**config.mk**
```make
export PLATFORM = asap7
export DESIGN_NAME = addsub_seq
export DESIGN_NICKNAME = d
export VERILOG_FILES = /design/src/rtl/addsub_seq.sv
export SDC_FILE = /design/constraint.sdc
export NUM_CORES = 1
export LEC_CHECK = 0
export ABC_AREA = 1
export BUFFER_PORTS_ARGS = -buffer_cell BUFx2_ASAP7_75t_R
export CAP_MARGIN = 20
export CORE_MARGIN = 0.75
export CORE_UTILIZATION = 35
export CORNER = TC
export DETAILED_ROUTE_END_ITERATION = 10
export HOLD_SLACK_MARGIN = 6.0
export PLACE_DENSITY_LB_ADDON = 0.2
export SLEW_MARGIN = 30
export SYNTH_ARGS = -nofsm -noshare
export SYNTH_HDL_FRONTEND = slang
export SYNTH_SLANG_ARGS = --single-unit
```
**constraint.sdc**
```tcl
# times in ps, capacitances in fF
create_clock -name clk -period 1665 [get_ports clk]
set_clock_uncertainty 10 [all_clocks]
set_input_delay 166.5 -clock clk [delete_from_list [all_inputs] [get_ports clk]]
set_output_delay 166.5 -clock clk [all_outputs]
set_load 1 [all_outputs]
```
**src/rtl/addsub_seq.sv**
```systemverilog
// Multi-cycle two's-complement adder/subtractor: a WIDTH-bit operand pair is
// summed CHUNK bits per clock through one ripple stage, with valid/ready on both sides.
module addsub_seq #(
    parameter int WIDTH = 16,
    parameter int CHUNK = 4
) (
    input  logic             clk,
    input  logic             rst_n,
    input  logic             in_valid,
    output logic             in_ready,
    input  logic [WIDTH-1:0] A,
    input  logic [WIDTH-1:0] B,
    input  logic             Sub,
    input  logic             Cin,
    output logic             out_valid,
    input  logic             out_ready,
    output logic [WIDTH-1:0] Result,
    output logic             CarryOut,
    output logic             Overflow,
    output logic             Zero,
    output logic             Negative
);

    localparam int N     = WIDTH / CHUNK;
    localparam int CNT_W = (N > 1) ? $clog2(N) : 1;
    localparam logic [CNT_W-1:0] LAST = CNT_W'(N - 1);

    typedef enum logic [1:0] {
        IDLE,
        RUN,
        DONE
    } state_t;

    state_t           state_q, state_d;
    logic [WIDTH-1:0] a_q, a_d;
    logic [WIDTH-1:0] b_q, b_d;
    logic [WIDTH-1:0] result_q, result_d;
    logic [CNT_W-1:0] cnt_q, cnt_d;
    logic             carry_q, carry_d;
    logic             carry_out_q, carry_out_d;
    logic             overflow_q, overflow_d;
    logic             zero_q, zero_d;
    logic             negative_q, negative_d;

    int               idx;
    logic [CHUNK-1:0] a_chunk, b_chunk, sum_chunk;
    logic             chunk_carry;
    logic             msb_carry_in;

    always_comb begin
        idx          = int'(cnt_q) * CHUNK;
        a_chunk      = a_q[idx +: CHUNK];
        b_chunk      = b_q[idx +: CHUNK];
        {chunk_carry, sum_chunk} = {1'b0, a_chunk} + {1'b0, b_chunk}
                                 + {{CHUNK{1'b0}}, carry_q};
        // Carry into the top bit of this chunk, recovered from its sum bit.
        msb_carry_in = a_chunk[CHUNK-1] ^ b_chunk[CHUNK-1] ^ sum_chunk[CHUNK-1];

        state_d     = state_q;
        a_d         = a_q;
        b_d         = b_q;
        result_d    = result_q;
        cnt_d       = cnt_q;
        carry_d     = carry_q;
        carry_out_d = carry_out_q;
        overflow_d  = overflow_q;
        zero_d      = zero_q;
        negative_d  = negative_q;

        case (state_q)
            IDLE: begin
                if (in_valid) begin
                    a_d     = A;
                    b_d     = Sub ? ~B : B;
                    carry_d = Cin;
                    cnt_d   = '0;
                    state_d = RUN;
                end
            end
            RUN: begin
                result_d[idx +: CHUNK] = sum_chunk;
                carry_d = chunk_carry;
                cnt_d   = cnt_q + CNT_W'(1);
                if (cnt_q == LAST) begin
                    carry_out_d = chunk_carry;
                    overflow_d  = chunk_carry ^ msb_carry_in;
                    zero_d      = (result_d == '0);
                    negative_d  = result_d[WIDTH-1];
                    state_d     = DONE;
                end
            end
            DONE: begin
                if (out_ready) begin
                    state_d = IDLE;
                end
            end
            default: state_d = IDLE;
        endcase
    end

    always_ff @(posedge clk or negedge rst_n) begin
        if (!rst_n) begin
            state_q     <= IDLE;
            a_q         <= '0;
            b_q         <= '0;
            result_q    <= '0;
            cnt_q       <= '0;
            carry_q     <= 1'b0;
            carry_out_q <= 1'b0;
            overflow_q  <= 1'b0;
            zero_q      <= 1'b0;
            negative_q  <= 1'b0;
        end else begin
            state_q     <= state_d;
            a_q         <= a_d;
            b_q         <= b_d;
            result_q    <= result_d;
            cnt_q       <= cnt_d;
            carry_q     <= carry_d;
            carry_out_q <= carry_out_d;
            overflow_q  <= overflow_d;
            zero_q      <= zero_d;
            negative_q  <= negative_d;
        end
    end

    assign in_ready  = (state_q == IDLE);
    assign out_valid = (state_q == DONE);
    assign Result    = result_q;
    assign CarryOut  = carry_out_q;
    assign Overflow  = overflow_q;
    assign Zero      = zero_q;
    assign Negative  = negative_q;

endmodule

```
==> impl_metrics.xml, run 1 <==
<?xml version="1.0" encoding="UTF-8"?>
<metrics>
  <group name="floorplan">
    <metric name="initial_core_util" unit="">0.3529</metric>
    <metric name="rows" unit="">44</metric>
    <metric name="dieArea" unit="um^2">181.1</metric>
    <metric name="die-height" unit="um">13.46</metric>
    <metric name="core_area" unit="um^2">141.8</metric>
    <metric name="die_width" unit="um">13.46</metric>
    <metric name="boundaryPins" unit="">60</metric>
  </group>
  <group name="synthesis">
    <metric name="synthesis.yosys.warnings" unit="">1</metric>
    <metric name="post_synth_main_area_contributors" unit="">DFFASRHQNx1 (43%), NOR2x1 (12%), AO21x1 (9.3%)</metric>
    <metric name="syn-instance-count" unit="">363</metric>
    <metric name="yosysSeqAreaShare" unit="">0.4318</metric>
    <metric name="synth_area_leader_cell" unit="">DFFASRHQNx1</metric>
    <metric name="synth_area_per_cell" unit="um^2">0.1378</metric>
    <metric name="ys_ff_latch" unit="">57</metric>
    <metric name="synthMostInstantiatedCell" unit="">NOR2x1</metric>
    <metric name="ys_types" unit="">30</metric>
    <metric name="ys_top_cells_by_count" unit="">NOR2x1 (68), DFFASRHQNx1 (57), AO21x1 (53)</metric>
    <metric name="async_reset_ff_frac" unit="">1.000</metric>
    <metric name="synth-main-ff-cell" unit="">DFFASRHQNx1</metric>
    <metric name="synth_top_area_frac" unit="">0.4318</metric>
    <metric name="post_synth_instance_area" unit="um^2">50.04</metric>
  </group>
  <group name="clocking">
    <metric name="cts.clk_slew.worst_paths" unit="ps">19</metric>
    <metric name="cts.sink_count" unit="">57</metric>
    <metric name="clock_tree.buffer_depth" unit="">2</metric>
    <metric name="clockRootBuffer" unit="">BUFx4</metric>
    <metric name="tritoncts" unit="">done</metric>
    <metric name="cts.htree.levels" unit="">3</metric>
    <metric name="worst_skew_pair.late_latency" unit="ps">61</metric>
    <metric name="cts.repair_timing.setup_buffer_count" unit="">0</metric>
    <metric name="postCtsHoldBufs" unit="">0</metric>
    <metric name="cts.repair.resized" unit="">0</metric>
    <metric name="numCtsBuffers" unit="">9</metric>
  </group>
  <group name="timing">
    <metric name="timing_worst_slew_pin_value" unit="ps">206.3</metric>
    <metric name="post-route-min-period" unit="ps">741.1</metric>
    <metric name="hold_ws" unit="ps">59.33</metric>
    <metric name="final.period_utilization" unit="">0.4451</metric>
    <metric name="final_hold_viol_count" unit="">0</metric>
    <metric name="fin_ws" unit="ps">923.9</metric>
    <metric name="fin_setup_tns" unit="ps">0</metric>
    <metric name="final_count_of_negative_setup_slack_endpoints" unit="">0</metric>
    <metric name="slew_headroom" unit="">0.3552</metric>
    <metric name="grt_setup_unrepaired" unit="">no</metric>
    <metric name="timing.final.max_slew_violations" unit="">0</metric>
    <metric name="clock.fmax" unit="MHz">1349</metric>
  </group>
  <group name="global_routing">
    <metric name="track_usage" unit="">0.07102</metric>
    <metric name="first_pass_grt_wire_length" unit="um">1570</metric>
    <metric name="globalRouteOverflowTotal" unit="">0</metric>
    <metric name="pin_count_of_the_biggest_net_entering_global_routing" unit="">66</metric>
    <metric name="grt_pass1_vias" unit="">3350</metric>
  </group>
  <group name="worst_setup_path">
    <metric name="critical_path.startpoint_type" unit="">register</metric>
    <metric name="critPathMaxFanout" unit="">17</metric>
    <metric name="critical_path_required" unit="ps">1711</metric>
    <metric name="critPathKind" unit="">register to register</metric>
    <metric name="reg2regPathDepth" unit="">17</metric>
    <metric name="setup.worst_path.end_class" unit="">register</metric>
    <metric name="worst_ep_arrival_time" unit="ps">787</metric>
  </group>
  <group name="drt">
    <metric name="detailedRoute.firstPassIterationCount" unit="">4</metric>
    <metric name="drtAntennaViolNets" unit="">0</metric>
    <metric name="routed_via_density" unit="">5.888</metric>
    <metric name="detailedRoute.firstIterationViolations" unit="">123</metric>
    <metric name="post-route-drc-count" unit="">0</metric>
    <metric name="routedWlPerCell" unit="um">1.687</metric>
    <metric name="num_vias" unit="">3350</metric>
    <metric name="route.final.wire_length" unit="um">960</metric>
  </group>
  <group name="flow_run">
    <metric name="maxCapViolCount" unit="">0</metric>
  </group>
  <group name="place">
    <metric name="port_buffers" unit="">59</metric>
    <metric name="dp_worst_setup_slack" unit="ps">927.4</metric>
    <metric name="gp_congestion" unit="">0.5968</metric>
    <metric name="detailed_place_hpwl" unit="um">712.9</metric>
  </group>
  <group name="layout">
    <metric name="final_nets" unit="">520</metric>
    <metric name="drive_above_1_share" unit="">0.2391</metric>
    <metric name="area.growth.synth_to_final" unit="%">20.63</metric>
    <metric name="diodes" unit="">0</metric>
  </group>
  <group name="outcome">
    <metric name="status" unit="">finished clean</metric>
  </group>
  <group name="worst_hold_path">
    <metric name="hold_path.class" unit="">register to register</metric>
    <metric name="whs_path_depth" unit="">2</metric>
  </group>
</metrics>
[worst paths after layout]
| path | from | to | slack (ps) |
|---|---|---|---|
| setup / recovery | cnt_q[0] | Zero | 924 |
| hold / removal | Zero | Zero | 59 |
| setup reg to reg | cnt_q[0] | Zero | 924 |
| hold reg to reg | Zero | Zero | 59 |
| max in group asynchronous | rst_n | a_q[7] | 1474 |
| min in group asynchronous | rst_n | Result[5] | 117 |
[metrics by stage]
step / area [um^2] / utilization / cells
2_1_floorplan: 52.49 / - / 419
3_3_place_gp: 57.90 / 0.4084 / 552
3_5_place_dp: 57.91 / 0.4085 / 552
4_1_cts: 59.43 / 0.4192 / 565
5_1_grt: 60.36 / 0.4258 / 569
6_report: 60.36 / 0.4258 / 569
[critical path, stage by stage, from the launching register on]
cell,delay [ps]
DFFASRHQNx1,141
NOR2x2,56
INVx2,43
OAI22x1,20
AO221x1,41
FAx1,56
OAI22x1,26
OAI21x1,27
INVx1,17
FAx1,132
NAND2x1,49
OAI21x1,24
NAND2x1,17
NOR2x1,15
NAND3x1,18
AOI21x1,13
NAND2x1,16
OAI21x1,10
[cell families after synthesis]
logic type               Yosys count  synth area share
AND/OR/NAND/NOR                  118            0.2174
other                              1         0.0008741
adder cells (fa/ha/maj)            3           0.01224
flip-flops                        57            0.4318
buffers and inverters             69           0.08071
XOR/XNOR                          16           0.05128
AO/OA/AOI/OAI                     99            0.2057
[final cells by class]
class	count	area, um^2
multi-input combinational	236	24.35
sequential	57	21.61
fill	759	81.41
clock buffer	13	1.516
timing repair buffer	64	5.336
inverter	54	2.493
tie	57	2.493
tap	88	2.566
[placed cells by master, fill, tap and decap left out]
| cell | count |
|---|---|
| AND2x2 | 5 |
| AND2x4 | 1 |
| AND3x1 | 3 |
| AO21x1 | 53 |
| AO221x1 | 4 |
| AO32x1 | 1 |
| AOI21x1 | 13 |
| AOI22x1 | 1 |
| BUFx16f | 2 |
| BUFx2 | 59 |
| BUFx3 | 2 |
| BUFx4 | 9 |
| BUFx6f | 2 |
| BUFx8 | 3 |
| DFFASRHQNx1 | 57 |
| FAx1 | 3 |
| INVx1 | 50 |
| INVx2 | 2 |
| INVx4 | 1 |
| INVx5 | 1 |
| NAND2x1 | 30 |
| NAND2x2 | 2 |
| NAND3x1 | 1 |
| NOR2x1 | 68 |
| NOR2x2 | 5 |
| OA211x2 | 1 |
| OA21x2 | 4 |
| OAI21x1 | 15 |
| OAI22x1 | 7 |
| OR3x1 | 2 |
| OR4x1 | 1 |
| TIEHIx1 | 57 |
| XOR2x2 | 16 |
[layer usage]
metal / up-vias / wire length, um / GRT usage
M3: 144 / 462 / 0.1379
M6: 0 / 0 / 0
M4: 44 / 62 / 0.02363
M7: - / 0 / 0
M1: 1314 / - / -
M2: 1848 / 395 / 0.1556
M5: 0 / 39 / 0.03175
[flip-flops by register name, indices dropped and copies added (netlist names)]
| register | count |
|---|---|
| CarryOut | 1 |
| Negative | 1 |
| Overflow | 1 |
| Result | 16 |
| Zero | 1 |
| a_q | 16 |
| b_q | 16 |
| carry_q | 1 |
| cnt_q | 2 |
| state_q | 2 |
Power of run 1 is not shown: default switching activity piles up to over one toggle a cycle in this logic, so the estimate is an artifact.
==> run 2, diff against run 1 <==
==> constraint.sdc (replaced) <==
# times in ps, capacitances in fF
create_clock -name clk -period 650 [get_ports clk]
set_clock_uncertainty 10 [all_clocks]
set_input_delay 65 -clock clk [delete_from_list [all_inputs] [get_ports clk]]
set_output_delay 65 -clock clk [all_outputs]
set_load 1 [all_outputs]
==> impl_metrics.xml, run 2 (same netlist as run 1, synthesis figures left out) <==
<?xml version="1.0" encoding="UTF-8"?>
<metrics>
  <group name="outcome">
    <metric name="status" unit="">finished clean</metric>
  </group>
  <group name="global_routing">
    <metric name="track_usage" unit="">0.07097</metric>
    <metric name="grt_pass1_vias" unit="">3248</metric>
    <metric name="first_pass_grt_wire_length" unit="um">1578</metric>
    <metric name="globalRouteOverflowTotal" unit="">0</metric>
    <metric name="pin_count_of_the_biggest_net_entering_global_routing" unit="">66</metric>
  </group>
  <group name="drt">
    <metric name="post_route_m2_wirelength" unit="um">404</metric>
    <metric name="routed_via_density" unit="">5.814</metric>
    <metric name="drtAntennaViolNets" unit="">0</metric>
    <metric name="m4WireLength" unit="um">67</metric>
    <metric name="num_vias" unit="">3384</metric>
    <metric name="routedWlPerCell" unit="um">1.656</metric>
    <metric name="m3RoutedLength" unit="um">464</metric>
    <metric name="route.final.wire_length" unit="um">964</metric>
    <metric name="detailedRoute.firstPassIterationCount" unit="">3</metric>
    <metric name="detailedRoute.firstIterationViolations" unit="">62</metric>
    <metric name="post-route-drc-count" unit="">0</metric>
  </group>
  <group name="place">
    <metric name="dpl-instance-area" unit="um^2">58.26</metric>
    <metric name="port_buffers" unit="">59</metric>
    <metric name="gp_congestion" unit="">0.5643</metric>
    <metric name="detailed_place_hpwl" unit="um">718.4</metric>
  </group>
  <group name="timing">
    <metric name="clock.fmax" unit="MHz">1685</metric>
    <metric name="fin_setup_tns" unit="ps">0</metric>
    <metric name="grt_setup_unrepaired" unit="">no</metric>
    <metric name="timing_worst_slew_pin_value" unit="ps">202.2</metric>
    <metric name="slew_headroom" unit="">0.3682</metric>
    <metric name="final_count_of_negative_setup_slack_endpoints" unit="">0</metric>
    <metric name="final_hold_viol_count" unit="">0</metric>
    <metric name="post-route-min-period" unit="ps">593.5</metric>
    <metric name="final.period_utilization" unit="">0.9131</metric>
    <metric name="timing.final.max_slew_violations" unit="">0</metric>
    <metric name="hold_ws" unit="ps">11.54</metric>
  </group>
  <group name="layout">
    <metric name="post-route-util" unit="">0.4336</metric>
    <metric name="diodes" unit="">0</metric>
    <metric name="layout_commonest_cell" unit="">NOR2x1</metric>
    <metric name="final_area" unit="um^2">61.47</metric>
    <metric name="most-common-layout-cells" unit="">NOR2x1 (68), BUFx2 (65), DFFASRHQNx1 (57), TIEHIx1 (57), AO21x1 (53)</metric>
    <metric name="final_nets" unit="">530</metric>
    <metric name="drive_above_1_share" unit="">0.2591</metric>
    <metric name="layout.filler_cells" unit="">767</metric>
    <metric name="area.growth.synth_to_final" unit="%">22.84</metric>
  </group>
  <group name="worst_setup_path">
    <metric name="setup.worst_path.end_class" unit="">register</metric>
    <metric name="critical_path.startpoint_type" unit="">register</metric>
    <metric name="critPathMaxFanout" unit="">9</metric>
    <metric name="critical_path_required" unit="ps">696</metric>
    <metric name="worst_ep_arrival_time" unit="ps">640</metric>
    <metric name="critPathKind" unit="">register to register</metric>
  </group>
  <group name="clocking">
    <metric name="cts.clk_slew.worst_paths" unit="ps">21</metric>
    <metric name="clockRootBuffer" unit="">BUFx4</metric>
    <metric name="worst_skew_pair.late_latency" unit="ps">63</metric>
    <metric name="cts.sink_count" unit="">57</metric>
    <metric name="tritoncts" unit="">done</metric>
    <metric name="clock_tree.buffer_depth" unit="">2</metric>
    <metric name="cts.htree.levels" unit="">3</metric>
    <metric name="numCtsBuffers" unit="">9</metric>
  </group>
  <group name="floorplan">
    <metric name="die_width" unit="um">13.46</metric>
    <metric name="dieArea" unit="um^2">181.1</metric>
    <metric name="die-height" unit="um">13.46</metric>
    <metric name="rows" unit="">44</metric>
    <metric name="core_area" unit="um^2">141.8</metric>
    <metric name="boundaryPins" unit="">60</metric>
    <metric name="initial_core_util" unit="">0.3529</metric>
  </group>
  <group name="worst_hold_path">
    <metric name="hold_path.class" unit="">input port to register</metric>
  </group>
  <group name="flow_run">
    <metric name="maxCapViolCount" unit="">0</metric>
  </group>
</metrics>
## run 2: changes by cell type in the layout (fill, tap and decap cells not counted), sizes merged
cell  before  now
INV       54   57
BUF       77   87
## run 2: per-layer routing
layer / GRT usage / vias to the layer above / share of wire
M4: 0.03032 / 36 / 0.070
M5: 0.02265 / 0 / 0.028
M1: - / 1337 / -
M3: 0.1346 / 156 / 0.48
M7: 0 / - / 0
M2: 0.1611 / 1855 / 0.42
M6: 0 / 0 / 0
## run 2: what timing repair did
item                                   4_1_cts  5_1_grt
endpoints found under the hold margin        0        6
hold buffers                                 0        6
resized for setup                            0        0
setup buffers                                0        0
## run 2: area by class of cell
class,instances,area (um^2),share of cell area
Clock buffer,13,1.604,0.02609
Clock inverter,3,0.2333,0.003795
Inverter,54,2.493,0.04056
Multi-Input combinational cell,236,24.35,0.3961
Sequential cell,57,21.61,0.3515
Tap cell,88,2.566,0.04175
Tie cell,57,2.493,0.04056
Timing Repair Buffer,74,6.124,0.09962
## run 2: worst max-delay path, stage by stage (launching register included)
cell	delay (ps)
DFFASRHQNx1	98
NOR2x2	44
INVx2	38
OAI22x1	20
AO221x1	40
FAx1	54
OAI22x1	27
OAI21x1	27
INVx1	18
FAx1	51
BUFx3	30
NAND2x1	17
OAI21x1	19
NAND2x1	17
NOR2x1	15
NAND3x1	18
AOI21x1	13
NAND2x1	16
OAI21x1	10
## run 2: path summary, 6_finish.rpt
| path | slack [ps] | depth (start not counted) | from | to |
|---|---|---|---|---|
| worst max-delay path | 56 | 18 | cnt_q[1] | Zero |
| worst min-delay path | 12 | 2 | A[13] | a_q[13] |
| worst max register to register | 56 | 18 | cnt_q[1] | Zero |
| worst min register to register | 60 | 2 | Zero | Zero |
| max in group asynchronous | 561 | 1 | rst_n | cnt_q[0] |
| min in group asynchronous | 13 | 1 | rst_n | Result[5] |
## run 2: metrics by stage
stage	worst slack, ps	cells
global route	28.38	582
finish	56.49	582
floorplan	62.87	419
detailed placement	62.24	556
global placement	76.48	556
CTS	56.51	572
Power of run 2 is left out for the same reason.
==> run 3, diff against run 2 <==
--- a/config.mk
+++ b/config.mk
@@ -5,7 +5,6 @@
 export SDC_FILE = /design/constraint.sdc
 export NUM_CORES = 1
 export LEC_CHECK = 0
-export ABC_AREA = 1
 export BUFFER_PORTS_ARGS = -buffer_cell BUFx2_ASAP7_75t_R
 export CAP_MARGIN = 20
 export CORE_MARGIN = 0.75
==> impl_metrics.xml, run 3 <==
<?xml version="1.0" encoding="UTF-8"?>
<metrics>
  <group name="clocking">
    <metric name="cts.clk_slew.worst_paths" unit="ps">21</metric>
    <metric name="cts.sink_count" unit="">57</metric>
    <metric name="cts.repair_timing.setup_buffer_count" unit="">0</metric>
    <metric name="clock_tree.buffer_depth" unit="">2</metric>
    <metric name="numCtsBuffers" unit="">9</metric>
    <metric name="cts.repair.resized" unit="">0</metric>
    <metric name="cts.htree.levels" unit="">3</metric>
    <metric name="worst_skew_pair.late_latency" unit="ps">62</metric>
    <metric name="clockRootBuffer" unit="">BUFx4</metric>
    <metric name="tritoncts" unit="">done</metric>
    <metric name="postCtsHoldBufs" unit="">0</metric>
  </group>
  <group name="pwr">
    <metric name="p_leak" unit="nW">37.80</metric>
    <metric name="internal_power_component" unit="W">0.0004535</metric>
    <metric name="power_density" unit="mW/mm^2">13100</metric>
    <metric name="maximum_vdd_drop" unit="uV">2859</metric>
    <metric name="power.switching_fraction" unit="">0.4041</metric>
    <metric name="p_clk_frac" unit="">0.112</metric>
    <metric name="pwr-share-comb" unit="">0.605</metric>
    <metric name="p_sw" unit="W">0.0003076</metric>
    <metric name="seq_power_share" unit="">0.282</metric>
    <metric name="overall_power_of_the_completed_layout" unit="W">0.0007611</metric>
  </group>
  <group name="layout">
    <metric name="diodes" unit="">0</metric>
    <metric name="drive_above_1_share" unit="">0.3690</metric>
    <metric name="area.growth.synth_to_final" unit="%">21.72</metric>
    <metric name="most-common-layout-cells" unit="">BUFx2 (61), DFFASRHQNx1 (57), TIEHIx1 (57)</metric>
    <metric name="post-route-util" unit="">0.4289</metric>
    <metric name="final_nets" unit="">494</metric>
    <metric name="fin_cells" unit="">544</metric>
    <metric name="layout_commonest_cell" unit="">BUFx2</metric>
  </group>
  <group name="worst_setup_path">
    <metric name="critical_path.startpoint_type" unit="">register</metric>
    <metric name="critPathKind" unit="">register to register</metric>
    <metric name="setup.worst_path.end_class" unit="">register</metric>
    <metric name="r2r_setup_slack" unit="ps">90</metric>
    <metric name="worst_ep_arrival_time" unit="ps">593</metric>
    <metric name="critical_path.endpoint" unit="">Zero</metric>
    <metric name="regToRegEndpoint" unit="">Zero</metric>
    <metric name="reg2regPathDepth" unit="">14</metric>
    <metric name="critPathMaxFanout" unit="">33</metric>
    <metric name="cp-startpoint" unit="">cnt_q[0]</metric>
    <metric name="critical_path_required" unit="ps">683</metric>
    <metric name="worst_r2r_startpoint" unit="">cnt_q[0]</metric>
  </group>
  <group name="drt">
    <metric name="post-route-drc-count" unit="">0</metric>
    <metric name="drtAntennaViolNets" unit="">0</metric>
    <metric name="detailedRoute.firstIterationViolations" unit="">135</metric>
    <metric name="routedWlPerCell" unit="um">1.653</metric>
    <metric name="num_vias" unit="">3233</metric>
    <metric name="route.final.wire_length" unit="um">899</metric>
    <metric name="detailedRoute.firstPassIterationCount" unit="">2</metric>
    <metric name="routed_via_density" unit="">5.943</metric>
  </group>
  <group name="synthesis">
    <metric name="synth_area_per_cell" unit="um^2">0.1408</metric>
    <metric name="syn-instance-count" unit="">339</metric>
    <metric name="synth-main-ff-cell" unit="">DFFASRHQNx1</metric>
    <metric name="synth_area_leader_cell" unit="">DFFASRHQNx1</metric>
    <metric name="synthesis.yosys.warnings" unit="">1</metric>
    <metric name="post_synth_main_area_contributors" unit="">DFFASRHQNx1 (45%), AO21x1 (7.9%), NAND2x1 (6.2%)</metric>
    <metric name="ys_top_cells_by_count" unit="">DFFASRHQNx1 (57), AO21x1 (43), INVx1 (42)</metric>
    <metric name="synthMostInstantiatedCell" unit="">DFFASRHQNx1</metric>
    <metric name="post_synth_instance_area" unit="um^2">47.72</metric>
    <metric name="ys_types" unit="">32</metric>
    <metric name="synth_top_area_frac" unit="">0.4528</metric>
    <metric name="async_reset_ff_frac" unit="">1.000</metric>
    <metric name="yosysSeqAreaShare" unit="">0.4528</metric>
    <metric name="ys_ff_latch" unit="">57</metric>
  </group>
  <group name="worst_hold_path">
    <metric name="hold_path.class" unit="">input port to register</metric>
    <metric name="timing.hold.worst.start" unit="">A[0]</metric>
  </group>
  <group name="timing">
    <metric name="final.period_utilization" unit="">0.8615</metric>
    <metric name="final_count_of_negative_setup_slack_endpoints" unit="">0</metric>
    <metric name="slew_headroom" unit="">0.4110</metric>
    <metric name="post-route-min-period" unit="ps">560.0</metric>
    <metric name="final_hold_viol_count" unit="">0</metric>
    <metric name="timing.final.max_slew_violations" unit="">0</metric>
    <metric name="fin_ws" unit="ps">90.02</metric>
    <metric name="grt_setup_unrepaired" unit="">no</metric>
    <metric name="clock.fmax" unit="MHz">1786</metric>
    <metric name="fin_setup_tns" unit="ps">0</metric>
    <metric name="timing_worst_slew_pin_value" unit="ps">188.5</metric>
  </group>
  <group name="place">
    <metric name="gp_congestion" unit="">0.5370</metric>
    <metric name="placed_cells" unit="">528</metric>
    <metric name="port_buffers" unit="">59</metric>
    <metric name="detailed_place_hpwl" unit="um">664.2</metric>
    <metric name="dp_worst_setup_slack" unit="ps">102.9</metric>
  </group>
  <group name="floorplan">
    <metric name="die_width" unit="um">13.18</metric>
    <metric name="die-height" unit="um">13.18</metric>
    <metric name="rows" unit="">43</metric>
    <metric name="initial_core_util" unit="">0.3524</metric>
    <metric name="core_area" unit="um^2">135.4</metric>
    <metric name="boundaryPins" unit="">60</metric>
    <metric name="dieArea" unit="um^2">173.6</metric>
  </group>
  <group name="global_routing">
    <metric name="first_pass_grt_wire_length" unit="um">1488</metric>
    <metric name="pin_count_of_the_biggest_net_entering_global_routing" unit="">58</metric>
    <metric name="globalRouteOverflowTotal" unit="">0</metric>
    <metric name="track_usage" unit="">0.06683</metric>
    <metric name="grt_pass1_vias" unit="">3113</metric>
  </group>
  <group name="outcome">
    <metric name="status" unit="">finished clean</metric>
  </group>
  <group name="flow_run">
    <metric name="maxCapViolCount" unit="">0</metric>
  </group>
</metrics>
==> run 3: cell families after synthesis <==
group	count (synthesis)	share of synthesized area
compound gates	99	0.2130
xor+xnor	20	0.06722
fa+ha+maj	4	0.01558
buf+inv	64	0.07577
flops	57	0.4528
other cells	1	0.0009166
simple gates	94	0.1748
==> run 3: cell type report <==
class / instances / area, um^2
sequential: 57 / 21.61
tie: 57 / 2.493
clock buffer: 15 / 1.720
clock inverter: 1 / 0.07290
inverter: 44 / 1.983
multi-input combinational: 217 / 22.45
fill: 713 / 77.33
tap: 86 / 2.508
timing repair buffer: 67 / 5.249
==> run 3: power by group through the flow <==
| stage | clock (W) | combinational (W) | sequential [W] |
|---|---|---|---|
| 2_1_floorplan | 0 | 0.000382 | 0.000210 |
| 3_3_place_gp | 0 | 0.000456 | 0.000219 |
| 3_5_place_dp | 0 | 0.000463 | 0.000219 |
| 4_1_cts | 0.0000869 | 0.000464 | 0.000216 |
| 5_1_grt | 0.0000909 | 0.000485 | 0.000219 |
| 6_report | 0.0000855 | 0.000461 | 0.000215 |
==> run 3: metal layers <==
metal | up-vias | GRT usage | wire (um)
M4 | 37 | 0.02454 | 63
M6 | 0 | 0 | 0
M7 | - | 0 | 0
M5 | 0 | 0.01931 | 23
M1 | 1267 | - | -
M3 | 151 | 0.1249 | 421
M2 | 1778 | 0.1603 | 391
==> run 3: worst min-delay path by stage <==
stage / cells after the start / end
after floorplan: 0 / CarryOut
after global placement: 1 / Result[15]
after detailed placement: 1 / Result[15]
after CTS: 2 / a_q[7]
after global routing: 2 / a_q[0]
final: 2 / a_q[0]
==> run 3: critical path: stages (launching register included) <==
cell and delay [ps]:
DFFASRHQNx1 82, BUFx6f 43, NAND2x1 13, OA211x2 36, AO21x1 28, FAx1 40, INVx1 16, OA21x2 30
MAJx2 31, FAx1 38, BUFx3 30, AND5x1 43, OA222x2 35, AND4x1 33, AO31x2 22
==> run 3: per-stage QoR <==
step	cell area, um^2	hold WS (ps)
after floorplan	50.17	33.84
after global placement	55.99	48.56
after detailed placement	56.29	49.29
after CTS	58.09	11.04
after global routing	58.09	7.659
final	58.09	11.24
Power figures use the tool's default switching activity.
